File: src/rtl/mem_stage_ctrl.sv
// MEM-stage controller: runs data-memory accesses over a req/ack handshake,
// stalls the front of the pipeline while an access is pending, and loads MEM/WB.
module mem_stage_ctrl #(
    parameter int unsigned TIMEOUT = 16
) (
    input  logic        clk,
    input  logic        rst,
    input  logic        valid_MEM,
    input  logic [31:0] ALU_MEM,
    input  logic [31:0] dato_B_MEM,
    input  logic [4:0]  rd_MEM,
    input  logic [4:0]  rt_MEM,
    input  logic        Mux_flag_3_MEM,
    input  logic        mem_flag_rd_MEM,
    input  logic        mem_flag_wr_MEM,
    input  logic        banco_flag_wr_MEM,
    output logic        dmem_req,
    output logic        dmem_we,
    output logic [31:0] dmem_addr,
    output logic [31:0] dmem_wdata,
    input  logic        dmem_ack,
    input  logic [31:0] dmem_rdata,
    output logic        stall_out,
    output logic        valid_WB,
    output logic [31:0] ALU_WB,
    output logic [31:0] dato_mem_WB,
    output logic [4:0]  rd_WB,
    output logic [4:0]  rt_WB,
    output logic        Mux_flag_3_WB,
    output logic        banco_flag_wr_WB,
    output logic        misalign_err,
    output logic        timeout_err
);

    localparam int unsigned CW = (TIMEOUT > 1) ? $clog2(TIMEOUT) : 1;

    typedef enum logic {IDLE, REQ} state_t;

    state_t        state, state_nxt;
    logic [CW-1:0] cnt, cnt_nxt;

    logic        is_mem, aligned, acc, is_load, misalign;
    logic        wb_load, wb_banco, set_mis, set_to;
    logic [31:0] wb_dato;

    // A set write flag takes priority, so rd+wr together is a store.
    assign is_mem   = valid_MEM & (mem_flag_rd_MEM | mem_flag_wr_MEM);
    assign aligned  = (ALU_MEM[1:0] == 2'b00);
    assign acc      = is_mem & aligned;
    assign misalign = is_mem & ~aligned;
    assign is_load  = mem_flag_rd_MEM & ~mem_flag_wr_MEM;

    // Memory port is quiet outside REQ; address/data come from the held EX/MEM slot.
    assign dmem_req   = (state == REQ);
    assign dmem_we    = dmem_req & mem_flag_wr_MEM;
    assign dmem_addr  = dmem_req ? ALU_MEM : 32'h0;
    assign dmem_wdata = dmem_req ? dato_B_MEM : 32'h0;

    always_ff @(posedge clk) begin
        if (rst) begin
            state <= IDLE;
            cnt   <= '0;
        end else begin
            state <= state_nxt;
            cnt   <= cnt_nxt;
        end
    end

    always_comb begin
        state_nxt = state;
        cnt_nxt   = cnt;
        stall_out = 1'b0;
        wb_load   = 1'b0;
        wb_banco  = banco_flag_wr_MEM;
        wb_dato   = 32'h0;
        set_mis   = 1'b0;
        set_to    = 1'b0;
        case (state)
            IDLE: begin
                if (acc) begin
                    stall_out = 1'b1;
                    state_nxt = REQ;
                    cnt_nxt   = '0;
                end else begin
                    wb_load = 1'b1;
                    if (misalign) begin
                        wb_banco = 1'b0;
                        set_mis  = 1'b1;
                    end
                end
            end
            REQ: begin
                cnt_nxt = cnt + CW'(1);
                // Ack in the timeout cycle still completes the access.
                if (dmem_ack) begin
                    wb_load   = 1'b1;
                    wb_dato   = is_load ? dmem_rdata : 32'h0;
                    state_nxt = IDLE;
                end else if (cnt == CW'(TIMEOUT - 1)) begin
                    set_to    = 1'b1;
                    state_nxt = IDLE;
                end else begin
                    stall_out = 1'b1;
                end
            end
            default: state_nxt = IDLE;
        endcase
    end

    // MEM/WB register: either the EX/MEM slot or a bubble every cycle.
    always_ff @(posedge clk) begin
        if (rst) begin
            valid_WB         <= 1'b0;
            ALU_WB           <= 32'h0;
            dato_mem_WB      <= 32'h0;
            rd_WB            <= 5'h0;
            rt_WB            <= 5'h0;
            Mux_flag_3_WB    <= 1'b0;
            banco_flag_wr_WB <= 1'b0;
            misalign_err     <= 1'b0;
            timeout_err      <= 1'b0;
        end else begin
            if (wb_load) begin
                valid_WB         <= valid_MEM;
                ALU_WB           <= ALU_MEM;
                dato_mem_WB      <= wb_dato;
                rd_WB            <= rd_MEM;
                rt_WB            <= rt_MEM;
                Mux_flag_3_WB    <= Mux_flag_3_MEM;
                banco_flag_wr_WB <= wb_banco;
            end else begin
                valid_WB         <= 1'b0;
                ALU_WB           <= 32'h0;
                dato_mem_WB      <= 32'h0;
                rd_WB            <= 5'h0;
                rt_WB            <= 5'h0;
                Mux_flag_3_WB    <= 1'b0;
                banco_flag_wr_WB <= 1'b0;
            end
            if (set_mis) misalign_err <= 1'b1;
            if (set_to)  timeout_err  <= 1'b1;
        end
    end

endmodule
File: config.mk
export PLATFORM = ihp-sg13g2
export DESIGN_NAME = mem_stage_ctrl
export DESIGN_NICKNAME = d
export VERILOG_FILES = /design/src/rtl/mem_stage_ctrl.sv
export SDC_FILE = /design/constraint.sdc
export NUM_CORES = 1
export LEC_CHECK = 0
export ABC_AREA = 1
export ABC_CLOCK_PERIOD_IN_PS = 1000
export BUFFER_PORTS_ARGS = -buffer_cell sg13g2_buf_2
export CORE_UTILIZATION = 40
export DETAILED_ROUTE_END_ITERATION = 12
export GPL_TIMING_DRIVEN = 0
export PLACE_DENSITY = 0.74
export SLEW_MARGIN = 20
export SYNTH_ARGS = -nofsm -noshare
export SYNTH_HDL_FRONTEND = slang
export SYNTH_SLANG_ARGS = --single-unit
File: constraint.sdc
create_clock -name clk -period 1 [get_ports clk]
set_input_delay 0.2 -clock clk [delete_from_list [all_inputs] [get_ports clk]]
set_output_delay 0.2 -clock clk [all_outputs]
set_load 0.03 [all_outputs]
; ---- Word level (Yosys, flattened, before mapping)
; Index checks and enable logic that the tools add are counted.
; W data, S select, Z words.
[word_totals]
reg_bits = 84
in_bits = 114
out_inout_bits = 146
elab_cells = 49
[op_classes]
addsub = 1
n_eq_ne = 2
mux = 20
bitwise = 12
reduce_logical = 3
[op_table]
columns = operator, count
row1 = $mux W32, 2
row2 = $mux W1, 14
row3 = $pmux W4 S2, 1
row4 = $not A1 Y1, 6
row5 = $and A1 B1 Y1, 5
row6 = $reduce_or A5 Y1, 1
row7 = $add A4 B1 Y4 const B, 1
row8 = $eq A4 B4 Y1 const B, 1
row9 = $mux W4, 1
row10 = $pmux W1 S2, 2
row11 = $logic_not A2 Y1, 1
row12 = $ne A2 B2 Y1 const B, 1
row13 = $reduce_or A2 Y1, 1
row14 = $or A1 B1 Y1, 1

; ---- Logic depth before layout (Yosys ltp)
; Gate-level depths: netlist (run 1).
[logic_depth]
word_depth = 7
ltp_mapped = 7
depth_no_buf = 6

; ---- Worst setup path before layout (run 1)
; No wires, ideal clock.
[synth_path]
path_type = flip-flop to output port
start = reg state, in the netlist dmem_req
end = out dmem_wdata[10]
arrival_time_ns = 0.792
t_required_ns = 0.800
slack_ns = 0.008
stages_incl_launch_ff = 6
path_buffers = 3
path_cell_list = dfrbpq_1 buf_8 buf_2 buf_2 nand2_1 inv_1
[synth_between]
elab_chain_len = 1
[synth_lines]
columns = item, line
row1 = from (decl), 39  ; state_t state, state_nxt;
row2 = from (signal assigned), 64  ; state <= state_nxt;
row3 = $mux W32, 57  ; assign dmem_wdata = dmem_req ? dato_B_MEM : 32'h0;
row4 = to (decl), 20  ; output logic [31:0] dmem_wdata,
; No other way between the ends.

; ---- Worst setup path after layout (run 1)
[layout_path]
start = reg state, in the netlist dmem_req
end = out stall_out
[layout_between]
elab_chain_len = 2
[layout_lines]
columns = item, line
row1 = $not A1 Y1 (no source line), -
row2 = $pmux W1 S2 (*), 78  ; case (state)
row3 = to (decl), 23  ; output logic stall_out,
; Every way passes the cells marked *; elsewhere a longest branch is shown, timed or not.

==> results of run 1 <==
layout by cell type (no fill, tap or decap), types with 15 or more instances in the layout:
| cell type | n |
|---|---|
| tiehi | 84 |
| buf_2 | 199 |
| buf_16 | 31 |
| dfrbpq_1 | 80 |
| buf_1 | 31 |
| nor3_2 | 47 |
| inv_1 | 60 |
| nand2_2 | 70 |
| nor2b_2 | 15 |
| dlygate4sd3_1 | 28 |
| nor2b_1 | 19 |
| inv_2 | 66 |
| buf_8 | 96 |
power by group through the flow:
stage | Clock, mW | Combinational, mW | Sequential (mW)
after floorplan | 0 | 0.368 | 4.85
after global placement | 0 | 0.826 | 4.74
after detailed placement | 0 | 0.857 | 4.74
after CTS | 2.18 | 1.17 | 4.69
after global routing | 2.35 | 1.46 | 4.70
final | 2.18 | 1.39 | 4.69
cell usage after synthesis (4+ instances only):
library cell and instances:
nor2_1 7, nor3_2 42, nor2b_1 32, buf_16 4
nor3_1 6, nand3_1 4, nand2_1 72, inv_1 113
dfrbpq_1 84, a21oi_1 8, buf_1 9, buf_2 5
path summary, 6_finish.rpt:
path / slack (ps) / endpoint
setup / recovery: -240 / stall_out
hold / removal: 20 / dato_mem_WB[4]
hold reg to reg: 290 / timeout_err
setup reg to reg: -180 / ALU_WB[22]
layout make-up:
type	count	area share, %
clock buffer	17	2.82
multi-input combinational	178	15.4
clock inverter	12	0.471
sequential	84	29.7
buffer	17	3.23
timing repair buffer	353	38.5
inverter	115	5.47
tie	84	4.39
repair_timing:
item / 4_1_cts / 5_1_grt
pin swaps: 6 / 8
setup buffers: 41 / 23
endpoints found under the hold margin: 0 / 28
endpoints found under the setup margin: 133 / 145
hold buffers: 0 / 28
resized for setup: 329 / 75
cloned: 0 / 0
sequential cells by signal, indices dropped and copies added, names as in the netlist:
name              flops
banco_flag_wr_WB      1
ALU_WB               32
rt_WB                 5
cnt                   4
Mux_flag_3_WB         1
timeout_err           1
valid_WB              1
dato_mem_WB          32
rd_WB                 5
misalign_err          1
dmem_req              1
critical path, cell delays in order, from the launching register on:
cell and delay (ps):
dfrbpq_2 200, buf_8 100, buf_16 80, inv_8 20
nor3_2 90, buf_1 100, nor2_2 40, buf_8 80
through the flow:
step / power [mW] / setup slack (ps)
2_1_floorplan: 5.22 / 8.12
3_3_place_gp: 5.56 / -89.9
3_5_place_dp: 5.60 / -603
4_1_cts: 8.05 / -248
5_1_grt: 8.51 / -299
6_report: 8.27 / -235
kinds of logic after synthesis:
group | after synthesis
DFF | 84
buffers and inverters | 138
and+or+nand+nor | 168
AOI/OAI and AO/OA | 10
other | 1
routing by layer:
layer	wire length, um	vias to the layer above
Metal2	13900	1893
Metal5	0	-
Metal1	-	2049
Metal4	937	0
Metal3	10100	139
==> impl_metrics.tcl, run 1 <==
set metrics [dict create \
    grt_antenna_before_repair 0 \
    drc 0 \
    synth_cells 401 \
    p_leak_nw 379 \
    p_sw_mw 1.60 \
    outcome "finished with violations" \
    dp_cells 761 \
    grt_pass1_vias 3869 \
    grt_overflow 0 \
    synth-xor-area-share_pct 0 \
    drv_fanout 1 \
    startpoint "dmem_req" \
    fp-row-count 34 \
    synth_simple_gate_area_share_pct 24.5 \
    synth_compound_area_share_pct 1.31 \
    cts_sinks 84 \
    power_frac_clock_pct 26.4 \
    yosys_warnings 1 \
    hold_path_depth 2 \
    grtUsagemetal4_pct 0.408 \
    worst_hold_slack_ps 19.9 \
    reg2regPathDepth 10 \
    dr_total_vias 4081 \
    clock_path_buffers 2 \
    swShare_pct 19.4 \
    grt_max_degree 17 \
    finalHoldViolations 0 \
    num_io_pins 260 \
    critical_path.max_fanout 5 \
    yosys-mux-area-fraction_pct 0 \
    fin_cells 860 \
    seqPwrFrac_pct 56.8 \
    n_antenna_cell 0 \
    drv_cap 0 \
    die_w_um 167 \
    grt_usage_pct 10.7 \
    cts_made_buffers 17 \
    drv_slew 0 \
    place.detailed.hpwl_um 15500 \
    core_um2 16800 \
    yosysSeqAreaShare_pct 59.3 \
    wl_per_cell_um 29.0 \
    synth_area_leaders "dfrbpq_1 59%, nor3_2 9.9%, inv_1 8.9%, nand2_1 7.5%, nor2b_1 4.2%" \
    ir_drop_mv 8.04 \
    final_layout_size_suffix_gt1_share_pct 62.1 \
    avgSynthCellArea_um2 17.3 \
    layout_setup_ws_ps -235 \
    synth_comb_area_leader "simple AND/OR/NAND/NOR gates" \
    numPortBuffers 258 \
    top_usage_layer "Metal2" \
    end_kind "primary output" \
    finalSetupTns_ps -19990 \
    viasPerCell 4.75 \
    grt_util_metal3_pct 15.5 \
    cts_max_level 4 \
    design.die.area_um2 27800 \
    p_comb_share_pct 16.8 \
    r2r-start "dmem_req" \
    grt_use_metal2_pct 28.4 \
    ys_types 22 \
    fin_crit_sh_pct 124 \
    ant_nets 0 \
    tap_cells 0 \
    cts_root_buffer "buf_4" \
    ys_ff_latch 84 \
    place_congestion 0.619 \
    cp-start-kind "register" \
    utilization_pct 82.4 \
    register_area_um2 4120 \
    slew_headroom_pct 87.5 \
    die_y_um 167 \
    fin_worst_skew_ps 8.18 \
    first_iter_violations 243 \
    clk_latency_ps 340 \
    final_nets 964 \
    dr.pass1.iters 4 \
    grt_pass1_wl_um 32100 \
    multiInputGateArea_um2 2130 \
    clk_pin_slew_ps 40 \
    cts_tree "done" \
    syn_area_um2 6930 \
    fillers 556 \
    min_from "dmem_rdata[4]" \
    hp-class "input port to register" \
    synth_ff_type "dfrbpq_1" \
    synth_top_cell_area_share_pct 59.3 \
    post-route-min-period_ps 1240 \
    grt_setup_unrepaired "true" \
    worst_slew_pin_slew_ps 313 \
    design_area_um2 13900 \
    power_density_nw_per_um2 596 \
    violations "max-fanout violations, negative setup slack" \
    initial_core_util_pct 41.2 \
    cp_data_arrival_time_ps 1040 \
    wl_um 24900 \
    crit_type "register to primary output" \
    required_ps 800 \
    intPower_mw 6.66 \
    max_freq_mhz 810 \
    setup_violations 141 \
    place_area_um2 10000 \
    yosys.area.top_type "dfrbpq_1" \
    areaGrowthSynthToFinish_pct 100 \
]
No activity file was read; power rests on OpenSTA's default activity.
==> inputs of run 2 (changes only) <==
--- a/config.mk
+++ b/config.mk
@@ -10,7 +10,6 @@
 export BUFFER_PORTS_ARGS = -buffer_cell sg13g2_buf_2
 export CORE_UTILIZATION = 40
 export DETAILED_ROUTE_END_ITERATION = 12
-export GPL_TIMING_DRIVEN = 0
 export PLACE_DENSITY = 0.74
 export SLEW_MARGIN = 20
 export SYNTH_ARGS = -nofsm -noshare
==> run 2 against run 1 <==
  * The flow still finishes with violations (max-fanout violations, negative setup slack)
  * Routed wire length down 11%
  * Sequential power about the same
  * Via count down 6.7%
  * Sequential share of layout area up 3.4 points
  * Worst setup slack better by 28 ps
  * Clock skew down 4.8 ps
  * Final area down 10%
  * Non-clock buffer count down 22
  * Hold slack better by 4.1 ps
  * First-iteration DRC count down 34%
  * Clock power down 3%
  * Critical endpoint is now dmem_wdata[13]
==> impl_metrics.tcl, run 2 (synthesis gave the netlist of run 1 again) <==
set metrics [dict create \
    outcome "finished with violations" \
    violations "max-fanout violations, negative setup slack" \
    tap_cells 0 \
    required_ps 800 \
    core_um2 16800 \
    register_area_um2 4120 \
    numPortBuffers 259 \
    max_freq_mhz 829 \
    place_congestion 0.620 \
    cts_max_level 4 \
    cts_made_buffers 17 \
    initial_core_util_pct 41.2 \
    dr_total_vias 3806 \
    slew_headroom_pct 90.4 \
    grt_usage_pct 9.39 \
    clk_latency_ps 330 \
    clock_path_buffers 2 \
    ant_nets 0 \
    final_nets 942 \
    finalSetupTns_ps -13230 \
    setup_violations 112 \
    fp-row-count 34 \
    n_antenna_cell 0 \
    drv_slew 0 \
    hp-class "input port to register" \
    worst_slew_pin_slew_ps 241 \
    place.detailed.hpwl_um 15300 \
    cts_root_buffer "buf_4" \
    design.die.area_um2 27800 \
    ir_drop_mv 9.08 \
    post-route-min-period_ps 1210 \
    wl_um 22100 \
    wl_per_cell_um 26.4 \
    grt_setup_unrepaired "true" \
    place_area_um2 10000 \
    final_layout_size_suffix_gt1_share_pct 54.5 \
    p_leak_nw 418 \
    die_w_um 167 \
    crit_type "register to primary output" \
    routedLengthmetal2_um 12100 \
    finalHoldViolations 0 \
    power_density_nw_per_um2 640 \
    cts_tree "done" \
    finalPower_mw 7.97 \
    areaGrowthSynthToFinish_pct 79.5 \
    grt_pass1_vias 3687 \
    fin_cells 838 \
    fin_worst_skew_ps 3.41 \
    mostFrequentLayoutCell "buf_2" \
    drv_cap 0 \
    drv_fanout 1 \
    cts_sinks 84 \
    cp-start-kind "register" \
    viasPerCell 4.54 \
    die_y_um 167 \
    multiInputGateArea_um2 1970 \
    dr.pass1.iters 4 \
    grt_max_degree 17 \
    wl_metal3_um 9150 \
    critical_path.max_fanout 8 \
    drc 0 \
    cp_data_arrival_time_ps 1010 \
    clk_pin_slew_ps 40 \
    grt_overflow 0 \
    num_io_pins 260 \
    layout_setup_ws_ps -207 \
    grt_pass1_wl_um 28500 \
    dp_cells 765 \
    utilization_pct 73.9 \
    first_iter_violations 160 \
    design_area_um2 12500 \
    grt_antenna_before_repair 0 \
    end_kind "primary output" \
    fillers 682 \
    routed-wl-metal4_um 850 \
    fin_crit_sh_pct 121 \
    layout_common_cells "199 x buf_2, 85 x buf_8, 84 x tiehi" \
    top_regs "ALU_WB x32, dato_mem_WB x32" \
]
==> run 2: cell count changes in the layout (fill, tap and decap cells not counted), sizes merged <==
cell / change
buf: -19
dlygate4sd3: -3
==> run 2: worst paths after layout <==
| path | from | endpoint | slack, ps | depth (start not counted) |
|---|---|---|---|---|
| setup / recovery | dmem_req | dmem_wdata[13] | -210 | 7 |
| hold / removal | dmem_rdata[0] | dato_mem_WB[0] | 20 | 2 |
| setup reg to reg | dmem_req | ALU_WB[23] | -100 | 8 |
| hold reg to reg | misalign_err | misalign_err | 290 | 2 |
==> run 2: metal layers <==
metal	track usage, %	part of all wire [%]	vias to the layer above
Metal5	0	0.13	-
Metal4	0.391	3.8	6
Metal3	14.9	41	118
Metal2	23.3	55	1676
Metal1	-	-	2006
==> run 2: final cells by class <==
type                            instances  area share, %
Timing Repair Buffer                  348           36.6
Sequential cell                        84           33.1
Multi-Input combinational cell        178           15.9
Inverter                              115           5.83
Tie cell                               84           4.90
Clock buffer                           17           3.15
Clock inverter                         12          0.525
==> run 2: critical path, cell delays in order, from the launching register on <==
cell      delay (ps)
dfrbpq_2         190
buf_8             80
buf_16            80
buf_16            70
buf_16            70
nand2_2           50
inv_2             50
buf_8             80
==> run 2: timing repair <==
action,4_1_cts,5_1_grt
hold buffers,1,24
pin swaps,3,4
setup endpoints to repair,67,136
gates resized for setup,201,59
setup buffers,6,14
hold endpoints to repair,1,24
==> run 2: per-stage QoR <==
stage / setup slack (ps) / hold WS (ps)
after floorplan: 8.12 / 288
after global placement: -57.5 / 284
after detailed placement: -75.9 / 286
after CTS: -203 / 0.840
after global routing: -272 / -3.40
final: -207 / 24.0
==> run 2: where the power goes <==
group / internal (mW) / switching [mW]
Sequential: 4.67 / 0.0210
Combinational: 0.574 / 0.582
Clock: 1.24 / 0.880
